**src/rtl/display_scan_ctrl.sv**
```systemverilog
// Scan controller for an 8-digit common-anode 7-segment display with frame-synchronous shadow loading.
// Optional LEADING_ZERO_BLANK_EN darkens leading zero digits (digit 0 is always shown).
module display_scan_ctrl #(
    parameter int DIGIT_CYCLES = 100000,
    parameter int BLANK_CYCLES = 1000
) (
    input  logic        clk,
    input  logic        reset_n,
    input  logic [31:0] value,
    input  logic [7:0]  dp,
    input  logic [7:0]  digit_en,
    input  logic        update_req,
    output logic        update_ack,
    output logic [7:0]  digitselect,
    output logic [7:0]  segments,
    output logic        frame_done
);
    localparam int TW = (DIGIT_CYCLES > 1) ? $clog2(DIGIT_CYCLES) : 1;
    localparam logic [TW-1:0] TICK_LAST = TW'(DIGIT_CYCLES - 1);
    localparam logic [31:0] BLANK_U = BLANK_CYCLES;

    logic [TW-1:0] r_tick;
    logic [2:0]    r_digit;
    logic [31:0]   r_val;
    logic [7:0]    r_dp;
    logic [7:0]    r_en;

    logic       w_tick_wrap;
    logic       w_frame_end;
    logic       w_lit;
    logic [3:0] w_nibble;
    logic [6:0] w_hex;
`ifdef LEADING_ZERO_BLANK_EN
    logic       w_upper_zero;
`endif

    always_comb begin
        w_tick_wrap = (r_tick == TICK_LAST);
        w_frame_end = w_tick_wrap && (r_digit == 3'd7);
        w_nibble    = r_val[{r_digit, 2'b00} +: 4];
    end

    always_comb begin
        w_lit = r_en[r_digit] && (32'(r_tick) >= BLANK_U);
`ifdef LEADING_ZERO_BLANK_EN
        // Suppress digit d>0 when it and every more-significant nibble are zero and its dp is off.
        w_upper_zero = 1'b1;
        for (int unsigned k = 0; k < 8; k++) begin
            if (k >= 32'(r_digit) && r_val[4*k +: 4] != 4'h0)
                w_upper_zero = 1'b0;
        end
        if (r_digit != 3'd0 && w_upper_zero && !r_dp[r_digit])
            w_lit = 1'b0;
`endif
    end

    always_comb begin
        case (w_nibble)
            4'h0:    w_hex = 7'b1111110;
            4'h1:    w_hex = 7'b0110000;
            4'h2:    w_hex = 7'b1101101;
            4'h3:    w_hex = 7'b1111001;
            4'h4:    w_hex = 7'b0110011;
            4'h5:    w_hex = 7'b1011011;
            4'h6:    w_hex = 7'b1011111;
            4'h7:    w_hex = 7'b1110000;
            4'h8:    w_hex = 7'b1111111;
            4'h9:    w_hex = 7'b1111011;
            4'hA:    w_hex = 7'b1110111;
            4'hB:    w_hex = 7'b0011111;
            4'hC:    w_hex = 7'b1001110;
            4'hD:    w_hex = 7'b0111101;
            4'hE:    w_hex = 7'b1001111;
            default: w_hex = 7'b1000111;
        endcase
    end

    always_ff @(posedge clk) begin
        if (!reset_n) begin
            r_tick      <= '0;
            r_digit     <= '0;
            r_val       <= '0;
            r_dp        <= '0;
            r_en        <= '0;
            update_ack  <= 1'b0;
            frame_done  <= 1'b0;
            digitselect <= '1;
            segments    <= '1;
        end else begin
            r_tick <= w_tick_wrap ? '0 : r_tick + 1'b1;
            if (w_tick_wrap)
                r_digit <= r_digit + 1'b1;
            // Shadow loads only on the frame wrap so a frame never mixes old and new data.
            if (w_frame_end && update_req) begin
                r_val <= value;
                r_dp  <= dp;
                r_en  <= digit_en;
            end
            update_ack  <= w_frame_end && update_req;
            frame_done  <= w_frame_end;
            digitselect <= w_lit ? ~(8'b1 << r_digit) : '1;
            segments    <= w_lit ? ~{w_hex, r_dp[r_digit]} : '1;
        end
    end
endmodule

```
**config.mk**
```make
export PLATFORM = ihp-sg13g2
export DESIGN_NAME = display_scan_ctrl
export DESIGN_NICKNAME = d
export VERILOG_FILES = /design/src/rtl/display_scan_ctrl.sv
export SDC_FILE = /design/constraint.sdc
export NUM_CORES = 1
export LEC_CHECK = 0
export BUFFER_PORTS_ARGS = -buffer_cell sg13g2_buf_4
export CORE_UTILIZATION = 61
export DETAILED_ROUTE_END_ITERATION = 10
export GPL_TIMING_DRIVEN = 0
export PLACE_DENSITY_LB_ADDON = 0.08
export SYNTH_ARGS = -nofsm -noshare
export SYNTH_HDL_FRONTEND = slang
export SYNTH_SLANG_ARGS = --single-unit
```
**constraint.sdc**
```tcl
create_clock -name clk -period 2.17 [get_ports clk]
set_input_delay 0.3255 -clock clk [delete_from_list [all_inputs] [get_ports clk]]
set_output_delay 0.3255 -clock clk [all_outputs]
set_load 0.03 [all_outputs]
```
* After elaboration in Yosys (flattened, before gate mapping)
Memory sizes are Yosys's and may differ from the RTL's. Cells that the tools add are included.
Operators by class: magnitude comparators 2, muxes and demuxes 4, shift-type cells 2, bitwise gates (word level) 3, reductions and logical operators 5, eq/ne operators 2, add/subtract/negate cells 2
Operator list (count):
- $shiftx A32 B6 Y4 | 1
- $add A17 B1 Y17 const B | 1
- $eq A17 B17 Y1 const B | 1
- $ge A17 B10 Y1 const B | 1
- $not A8 Y8 | 2
- $shl A1 B3 Y8 const A | 1
- $bmux W1 S3 | 2
- $lt A3 B4 Y1 const B | 1
- $add A3 B1 Y3 const B | 1
- $eq A3 B3 Y1 const B | 1
- $logic_and A1 B1 Y1 | 3
- $mux W1 | 2
- $reduce_and A2 Y1 | 1
- $reduce_or A2 Y1 | 1
- $not A1 Y1 | 1
Word-level totals: output and inout bits 18, memories 1, flip-flop bits (word level) 86, bits in read-only memories 112, word-level logic and storage cells 30
Memory list:
- (no name shown) | words 16, bits a word 7, read ports 1, clocked after memory_dff 0, wr ports 0, line 58 | case (w_nibble)

* Depth between registers and ports, before layout
Gate-level depths: netlist of the first run.
depth in word-level cells 4, mapped depth 10

* Worst setup path before layout of the first run
No wires, ideal clock.
path type register to register, start reg r_tick[3], end reg r_val[16], setup time 0.117 ns, buffers on the path 3, stages on the path, launching flop included 11, slack 0.720 ns, required time 2.053 ns, arrival time 1.333 ns, clock period less this slack 1.450 ns, cell sequence dfrbpq_1 > nand4_1 > nor2_2 > nand2_2 > nor3_2 > nand3_1 > buf_4 > buf_16 > buf_16 > mux2_1 > and2_1
On the way: cells in the longest elaborated chain, start to end 3
Ends and longest elaborated chain:
- start, declared | line 22 | logic [TW-1:0] r_tick;
- start signal, assigned | line 90 | r_tick <= w_tick_wrap ? '0 : r_tick + 1'b1;
- $eq A17 B17 Y1 | line 38 | w_tick_wrap = (r_tick == TICK_LAST);
- $logic_and A1 B1 Y1 | line 39 | w_frame_end = w_tick_wrap && (r_digit == 3'd7);
- $logic_and A1 B1 Y1 | line 94 | if (w_frame_end && update_req) begin
- end signal, assigned | line 95 | r_val <= value;
- end, declared | line 24 | logic [31:0] r_val;
Every way passes these cells. A chain may end at the register's enable or synchronous reset.

* Worst setup path after layout of the first run
start reg r_digit[1], end reg segments[0]
On the way: cells in the longest elaborated chain, start to end 4
Ends and longest elaborated chain:
- start, declared | line 23 | logic [2:0] r_digit;
- start signal, assigned | line 92 | r_digit <= r_digit + 1'b1;
- $bmux W1 S3 | line 44 | w_lit = r_en[r_digit] && (32'(r_tick) >= BLANK_U);
- $mux W1 (implied by the code) | line 44
- $logic_and A1 B1 Y1 | line 44
- $reduce_and A2 Y1 (no source line)
- end signal, assigned | line 102 | segments <= w_lit ? ~{w_hex, r_dp[r_digit]} : '1;
- end, declared | line 15 | output logic [7:0] segments,
Several ways; a longest one is shown, not always the timed one. The select of a mux whose other input is x is not followed.

==> results of run 1 <==
## state kept, by name, indices dropped and copies added, names as in the netlist
| register | flops |
|---|---|
| digitselect | 8 |
| r_en | 8 |
| r_digit | 3 |
| r_val | 32 |
| segments | 8 |
| update_ack | 1 |
| r_tick | 17 |
| frame_done | 1 |
| r_dp | 8 |
## Yosys cell counts
master / count
dfrbpq_1: 86
and2_1: 58
mux2_1: 58
nor2_1: 30
nand2_1: 18
buf_1: 16
o21ai_1: 16
nand3_1: 13
a21oi_1: 12
xnor2_1: 10
xor2_1: 10
inv_1: 9
nor2b_1: 8
buf_2: 7
mux4_1: 6
and3_1: 5
buf_4: 4
nand4_1: 4
nor3_1: 4
buf_16: 3
nor4_1: 3
a22oi_1: 2
nand2b_1: 2
nand3b_1: 2
a21o_1: 1
nand2_2: 1
nor2_2: 1
nor3_2: 1
nor4_2: 1
or2_1: 1
or4_1: 1
tiehi: 1
## worst max-delay path: stages (launching register included)
cell,delay [ns]
dfrbpq_1,0.21
buf_4,0.12
buf_1,0.19
buf_2,0.15
buf_2,0.15
buf_2,0.13
buf_1,0.18
mux4_1,0.14
nand2_1,0.07
a21o_1,0.15
buf_1,0.13
inv_1,0.15
nand2_1,0.09
## repair_timing
action,in CTS,in global routing
hold buffers,0,0
setup buffers,0,1
setup endpoints to repair,5,14
resized for setup,1,1
pin swaps,0,1
## layer usage
layer | wire length (um) | global-route usage | vias up
Metal1 | - | - | 1714
Metal2 | 8108 | 0.2383 | 1387
Metal3 | 5323 | 0.1277 | 75
Metal4 | 374 | 0 | 0
Metal5 | 0 | 0 | -
## logic make-up (layout without fill, tap and decap cells)
kind of cell,Yosys count,in the layout,share of synthesized area
flip-flops,86,86,0.5353
other,1,86,0.0009221
AND/OR/NAND/NOR,153,153,0.1738
multiplexers,64,64,0.1627
AO/OA/AOI/OAI,31,31,0.03664
buffers and inverters,39,155,0.05371
XOR/XNOR,20,20,0.03688
## path summary, 6_finish.rpt
kind                           start                        end  slack (ns)  cells past startpoint
max          r_digit[1]$_SDFFE_PN0P_     segments[0]$_SDFF_PN1_        0.19                     12
min                       update_req      update_ack$_SDFF_PN0_        0.15                      2
max reg2reg  r_digit[1]$_SDFFE_PN0P_     segments[0]$_SDFF_PN1_        0.19                     12
min reg2reg     r_en[5]$_SDFFE_PN0P_  digitselect[5]$_SDFF_PN1_        0.31                      1
## power by group through the flow
stage          logic (mW)  clock network, mW  registers [mW]
6_report           0.0892              0.976            2.11
5_1_grt            0.0992               1.06            2.11
4_1_cts            0.0865              0.995            2.11
3_5_place_dp       0.0862                  0            2.13
3_3_place_gp       0.0820                  0            2.13
2_1_floorplan      0.0273                  0            2.13
## final cells by class
class	count	area (sq um)	share of cell area
plain buffers	30	373.8	0.03712
clock buffers	17	391.9	0.03892
clock inverters	10	54.43	0.005405
inverters	9	48.99	0.004865
multi-input cells	268	3228	0.3205
flip-flops and latches	86	4213	0.4184
tie cells	86	624.2	0.06198
repair buffers	89	1136	0.1128
## stage by stage
stage	power, mW	hold slack [ns]	util	cell area [sq um]
floorplan	2.156	0.2657	-	8488
global placement	2.212	0.2813	0.7618	9460
detailed placement	2.216	0.2942	0.7741	9613
CTS	3.188	0.1353	0.8102	10060
global route	3.264	0.1188	0.8109	10070
finish	3.173	0.1462	0.8109	10070
==> impl_metrics.yaml, run 1 <==
clocking:
  cts_buffers: 17
  clock_latency_ns: 0.33
  htree_levels: 4
  clkSinkCount: 86
  root_buffer: "buf_4"
  clock_path_buffers: 2
  clk_pin_slew_ns: 0.03
  cts_tree: "built"
synth:
  ys_types: 32
  synth.ff_latch_count: 86
  postSynthAreaPerCell_sq_um: 19.98
  post_synth_instance_area_sq_um: 7871
  yosys_warnings: 1
  yosysSeqAreaShare: 0.5353
  synthCells: 394
  synth_area_leaders: "dfrbpq_1 54%, mux2_1 13%, and2_1 6.7%"
  yosys.area.top_type_share: 0.5353
  yosys.area.top_type: "dfrbpq_1"
floorplanning:
  pin_count: 69
  row_count: 29
  initial_utilization: 0.6338
  nWellTaps: 0
  core-area_sq_um: 12420
  fp.dieW_um: 148.6
  die_h_um: 148.6
  die-area_sq_um: 22080
timing:
  finalSetupViolations: 0
  drv_slew: 0
  tightest_slew_ns: 0.2891
  finalSetupTns_ns: 0
  fin_worst_skew_ns: 0.006592
  drv_fanout: 1
  hold_viol: 0
  rsz0062_at_grt: "no"
  fin_crit_ns: 1.985
  fmax_mhz: 503.9
  finalCritPeriodShare: 0.9145
  relSlewSlack: 0.8847
  worst_slack_ns: 0.1855
setup_path:
  critPathRequiredTime_ns: 2.37
  crit_type: "reg2reg"
  critPathCaptureType: "register"
  worstPathArrival_ns: 2.19
  critPathMaxFanout: 8
  critPathLaunchType: "register"
route:
  drt-initial-drc-count: 215
  first_pass_iters: 4
  wl_per_cell_um: 23.20
  antenna_left: 0
  num_vias: 3176
  wirelength_mm: 13.81
  viasPerCell: 5.338
  drc: 0
layout:
  drive_above_1_share: 0.1748
  final_cell_mix: "86 x dfrbpq_1, 86 x tiehi, 72 x buf_4"
  n_antenna_cell: 0
  fin_nets: 638
  layout.cells.non_filler: 595
  nFillCells: 459
  area_growth_pct: 27.94
global_route:
  grt_pass1_vias: 3246
  track_usage: 0.08830
  antenna_found_initial: 0
  grt_pass1_wl_mm: 21.64
  grt_max_degree: 17
  grt-ovfl-total: 0
power_and_ir_drop:
  pwr-share-clk: 0.308
  p_int_mw: 2.721
  cellPowerDensity_nw_per_um2: 315.0
  combPwrFrac: 0.028
  vdd_drop_max_v: 0.006802
  p_sw_mw: 0.4510
  pwr-share-seq: 0.664
  swShare: 0.1422
  p_leak_nw: 219.6
run_status:
  violations: "fanout limit"
  status: "finished, violations left"
place:
  place.gp.congestion: 0.4835
  dp.cells: 567
  post-place-ws_ns: 0.02024
  port_buffers: 67
  place_hpwl_mm: 11.07
flow_run:
  cap_violations: 0
worst_hold_path:
  hp-class: "in2reg"
Note: power is estimated with default switching activity, not from simulation.
==> run 2, diff against run 1 <==
--- a/config.mk
+++ b/config.mk
@@ -9,7 +9,9 @@
 export CORE_UTILIZATION = 61
 export DETAILED_ROUTE_END_ITERATION = 10
 export GPL_TIMING_DRIVEN = 0
+export MAX_ROUTING_LAYER = Metal4
 export PLACE_DENSITY_LB_ADDON = 0.08
+export RECOVER_POWER = 25
 export SYNTH_ARGS = -nofsm -noshare
 export SYNTH_HDL_FRONTEND = slang
 export SYNTH_SLANG_ARGS = --single-unit
==> run 2 against run 1 <==
Net effect: the run still ends with fanout limit unresolved; global-route usage up 3.4 points; sequential cell count unchanged; clock power about the same; cell count up 0.17%.
==> impl_metrics.yaml, run 2 (synthesized netlist as in run 1, its figures left out) <==
run_status:
  status: "finished, violations left"
  violations: "fanout limit"
timing:
  finalCritPeriodShare: 0.9227
  finalSetupViolations: 0
  finalSetupTns_ns: 0
  drv_fanout: 1
  hold_viol: 0
  fmax_mhz: 499.4
  fin_worst_skew_ns: 0.007378
  worst_slack_ns: 0.1677
  relSlewSlack: 0.8853
  fin_crit_ns: 2.002
  tightest_slew_ns: 0.2875
  drv_slew: 0
power_and_ir_drop:
  p_leak_nw: 223.3
  vdd_drop_max_v: 0.006828
  cellPowerDensity_nw_per_um2: 318.8
clocking:
  htree_levels: 4
  cts_buffers: 17
  clkSinkCount: 86
  root_buffer: "buf_4"
  clk_pin_slew_ns: 0.03
  cts_tree: "built"
  cts_hold_buf: 0
  clock_path_buffers: 2
  clock_latency_ns: 0.33
floorplanning:
  fp.dieW_um: 148.6
  nWellTaps: 0
  row_count: 29
  pin_count: 69
  core-area_sq_um: 12420
  die_h_um: 148.6
  die-area_sq_um: 22080
  initial_utilization: 0.6338
layout:
  largestRegisters: "r_val (32), r_tick (17)"
  final_cell_mix: "86 x dfrbpq_1, 86 x tiehi, 58 x and2_1, 58 x mux2_1, 55 x buf_1"
  regMostFlops: "r_val"
  n_antenna_cell: 0
  layout.cells.non_filler: 596
  fin_area_sq_um: 9947
  drive_above_1_share: 0.1443
  largest_reg_flops: 32
  area_growth_pct: 26.37
  fin_nets: 639
route:
  wl_per_cell_um: 23.23
  drc: 0
  drt-initial-drc-count: 201
  num_vias: 3202
  dr_wl_metal3_mm: 5.358
  viasPerCell: 5.372
  antenna_left: 0
  wirelength_mm: 13.85
  wl_metal4_um: 456
  wl_metal2_mm: 8.034
  first_pass_iters: 4
global_route:
  grt_pass1_wl_mm: 21.69
  grt-ovfl-total: 0
  grt_pass1_vias: 3270
  track_usage: 0.1225
  grt_max_degree: 17
  antenna_found_initial: 0
setup_path:
  critPathRequiredTime_ns: 2.39
  critPathMaxFanout: 8
  crit_type: "reg2reg"
  worstPathArrival_ns: 2.22
  r2r_start: "r_tick[3]$_SDFF_PP0_"
  crit_path_end: "r_val[24]$_SDFFE_PN0P_"
  r2r-end: "r_val[24]$_SDFFE_PN0P_"
  crit_start: "r_tick[3]$_SDFF_PP0_"
  r2r_slack_ns: 0.17
  reg2reg_depth: 12
  critPathCaptureType: "register"
  critPathLaunchType: "register"
place:
  post_dp_cell_area_sq_um: 9613
  place.gp.congestion: 0.5969
  place_hpwl_mm: 11.07
  port_buffers: 67
  post-place-ws_ns: 0.02024
  dp.cells: 567
flow_run:
  cap_violations: 0
worst_hold_path:
  hp-class: "in2reg"
## run 2: cell types whose count changed in the layout (fill, tap and decap cells not counted)
cell	delta
buf_1	+19
buf_4	-18
## run 2: layout make-up
| type | instances | area (sq um) |
|---|---|---|
| clock buffers | 17 | 391.9 |
| tie cells | 86 | 624.2 |
| clock inverters | 10 | 54.43 |
| repair buffers | 90 | 1012 |
| flip-flops and latches | 86 | 4213 |
| fillers | 473 | 2471 |
| plain buffers | 30 | 373.8 |
| multi-input cells | 268 | 3228 |
| inverters | 9 | 48.99 |
## run 2: timing repair
| action | 4_1_cts | 5_1_grt |
|---|---|---|
| setup buffers | 0 | 2 |
| pin swaps | 0 | 1 |
| endpoints found under the setup margin | 5 | 14 |
| resized for setup | 1 | 1 |
## run 2: critical path, stage by stage, from the launching register on
cell and delay [ns]:
dfrbpq_1 0.22, nand4_1 0.20, nor2_2 0.18, nand2_2 0.09, nor3_2 0.15, nand3_1 0.13, buf_4 0.12, buf_16 0.08
buf_2 0.15, buf_16 0.11, buf_1 0.19, mux2_1 0.19, and2_1 0.09
## run 2: layer usage
| layer | GRT usage | share of wire |
|---|---|---|
| Metal4 | 0 | 0.033 |
| Metal3 | 0.1280 | 0.39 |
| Metal5 | - | 0 |
| Metal2 | 0.2379 | 0.58 |
## run 2: worst min path at each step
stage	start	to	cells past startpoint
after global placement	r_en[5]$_SDFFE_PN0P_	digitselect[5]$_SDFF_PN1_	1
after global routing	update_req	update_ack$_SDFF_PN0_	2
final	update_req	update_ack$_SDFF_PN0_	2
after detailed placement	r_en[5]$_SDFFE_PN0P_	digitselect[5]$_SDFF_PN1_	1
after CTS	update_req	update_ack$_SDFF_PN0_	2
after floorplan	r_en[5]$_SDFFE_PN0P_	digitselect[5]$_SDFF_PN1_	1
## run 2: stage by stage
stage	utilization	total power, mW	hold WS [ns]
detailed placement	0.7741	2.216	0.2942
finish	0.8010	3.171	0.1479
CTS	0.8102	3.188	0.1353
global route	0.8010	3.263	0.1188
global placement	0.7618	2.212	0.2813
floorplan	-	2.156	0.2657
## run 2: report_power, final
group | switching (mW) | internal, mW
Clock | 0.405 | 0.569
Sequential | 0.00305 | 2.10
Combinational | 0.0413 | 0.0476
==> run 3, diff against run 2 <==
--- a/config.mk
+++ b/config.mk
@@ -6,7 +6,7 @@
 export NUM_CORES = 1
 export LEC_CHECK = 0
 export BUFFER_PORTS_ARGS = -buffer_cell sg13g2_buf_4
-export CORE_UTILIZATION = 61
+export CORE_UTILIZATION = 52
 export DETAILED_ROUTE_END_ITERATION = 10
 export GPL_TIMING_DRIVEN = 0
 export MAX_ROUTING_LAYER = Metal4
==> constraint.sdc (replaced) <==
create_clock -name clk -period 1.7 [get_ports clk]
set_input_delay 0.255 -clock clk [delete_from_list [all_inputs] [get_ports clk]]
set_output_delay 0.255 -clock clk [all_outputs]
set_load 0.03 [all_outputs]
==> run 3 against run 2 <==
Net effect: via count fell by 2.3%; the run still ends with fanout limit unresolved; non-clock buffer count did not move; clock skew fell by 0.0040 ns; first-iteration DRC count fell by 34%.
==> impl_metrics.yaml, run 3 (synthesized netlist as in run 1, its figures left out) <==
run_status:
  status: "finished, violations left"
  violations: "fanout limit"
layout:
  multi_input_area_sq_um: 3260
  fin_nets: 639
  regMostFlops: "r_val"
  final_cell_mix: "86 x tiehi, 85 x dfrbpq_1, 61 x buf_4"
  final_core_util: 0.6805
  regArea_sq_um: 4215
  largest_reg_flops: 32
  largestRegisters: "r_val (32), r_tick (17)"
  area_growth_pct: 28.01
  nFillCells: 710
  n_antenna_cell: 0
  final_common_cell: "tiehi"
  drive_above_1_share: 0.1812
setup_path:
  crit_start: "r_digit[2]$_SDFFE_PN0P_"
  worstPathArrival_ns: 1.82
  critPathCaptureType: "register"
  critPathLaunchType: "register"
  crit_type: "reg2reg"
  reg2reg_depth: 10
  critPathMaxFanout: 8
  critPathRequiredTime_ns: 1.92
  r2r_start: "r_digit[2]$_SDFFE_PN0P_"
route:
  wl_metal4_um: 234
  wl_per_cell_um: 23.10
  antenna_left: 0
  wl_metal2_mm: 7.556
  wirelength_mm: 13.77
  drc: 0
  drt-initial-drc-count: 133
  dr_wl_metal3_mm: 5.974
  first_pass_iters: 4
  viasPerCell: 5.250
  num_vias: 3129
floorplanning:
  row_count: 32
  fp.dieW_um: 158.0
  nWellTaps: 0
  core-area_sq_um: 14810
  initial_utilization: 0.5316
  die-area_sq_um: 24970
  pin_count: 69
  die_h_um: 158.0
clocking:
  cts_hold_buf: 0
  cts_tree: "built"
  clkSinkCount: 86
  cts_buffers: 17
  htree_levels: 4
  clock_path_buffers: 2
  root_buffer: "buf_4"
  clock_latency_ns: 0.34
  clk_pin_slew_ns: 0.03
timing:
  relSlewSlack: 0.9074
  rsz0062_at_grt: "yes"
  fmax_mhz: 623.9
  worst_slack_ns: 0.09729
  fin_worst_skew_ns: 0.003414
  hold_viol: 0
  finalSetupViolations: 0
  finalCritPeriodShare: 0.9428
  tightest_slew_ns: 0.2321
  drv_slew: 0
  fin_crit_ns: 1.603
  drv_fanout: 1
global_route:
  grt_pass1_vias: 3374
  track_usage: 0.1086
  antenna_found_initial: 0
  grt_pass1_wl_mm: 21.72
  grt_max_degree: 17
  grt-ovfl-total: 0
power_and_ir_drop:
  vdd_drop_max_v: 0.006474
  finalPower_mw: 4.060
  p_leak_nw: 357.9
  cellPowerDensity_nw_per_um2: 402.9
worst_hold_path:
  hold_start: "update_req"
  min_path_cells: 2
  hp-class: "in2reg"
place:
  place.gp.congestion: 0.6048
  post-place-ws_ns: -0.3374
  port_buffers: 67
  place_hpwl_mm: 10.82
flow_run:
  cap_violations: 0
[run 3: final cells by class]
| class | count | share of cell area |
|---|---|---|
| clock inverters | 10 | 0.005402 |
| inverters | 9 | 0.005222 |
| multi-input cells | 268 | 0.3236 |
| repair buffers | 92 | 0.1080 |
| plain buffers | 28 | 0.03854 |
| flip-flops and latches | 86 | 0.4183 |
| tie cells | 86 | 0.06195 |
| clock buffers | 17 | 0.03890 |
[run 3: path summary, 6_finish.rpt]
kind	endpoint	slack, ns
hold reg to reg	r_tick[0]$_SDFF_PP0_	0.28
setup / recovery	r_en[3]$_SDFFE_PN0P_	0.1
hold / removal	update_ack$_SDFF_PN0_	0.08
setup reg to reg	r_en[3]$_SDFFE_PN0P_	0.1
[run 3: stage by stage]
| step | area, sq um | hold WS, ns | instances | TNS, ns |
|---|---|---|---|---|
| finish | 10080 | 0.07779 | 596 | 0 |
| global placement | 9460 | 0.2811 | 546 | 0 |
| floorplan | 8488 | 0.2657 | 479 | 0 |
| CTS | 10130 | 0.06702 | 597 | 0 |
| global route | 10080 | 0.04979 | 596 | -0.01609 |
| detailed placement | 9613 | 0.2912 | 567 | -9.530 |
[run 3: timing repair]
| item | in CTS | in global routing |
|---|---|---|
| gates cloned | 0 | 0 |
| setup buffers | 3 | 1 |
| gates resized for setup | 16 | 18 |
| endpoints found under the hold margin | 0 | 0 |
| pin swaps | 3 | 4 |
| endpoints found under the setup margin | 62 | 58 |
[run 3: where the power goes]
| part | internal (mW) | switching [mW] |
|---|---|---|
| combinational | 0.0607 | 0.0530 |
| clock | 0.727 | 0.528 |
| sequential | 2.69 | 0.00384 |
| total | 3.47 | 0.585 |
[run 3: metal layers]
metal   part of all wire  vias up  track usage
Metal5                 0        -            -
Metal4             0.017        0            0
Metal3              0.43       48       0.1231
Metal2              0.55     1376       0.1988
Metal1                 -     1705            -
[run 3: critical path: stages, from the launching register on]
cell and delay, ns:
dfrbpq_1 0.17, buf_1 0.12, buf_1 0.12, buf_2 0.14, and3_2 0.19, nand3_1 0.10
buf_4 0.11, buf_16 0.08, buf_1 0.18, mux2_1 0.18, and2_1 0.09
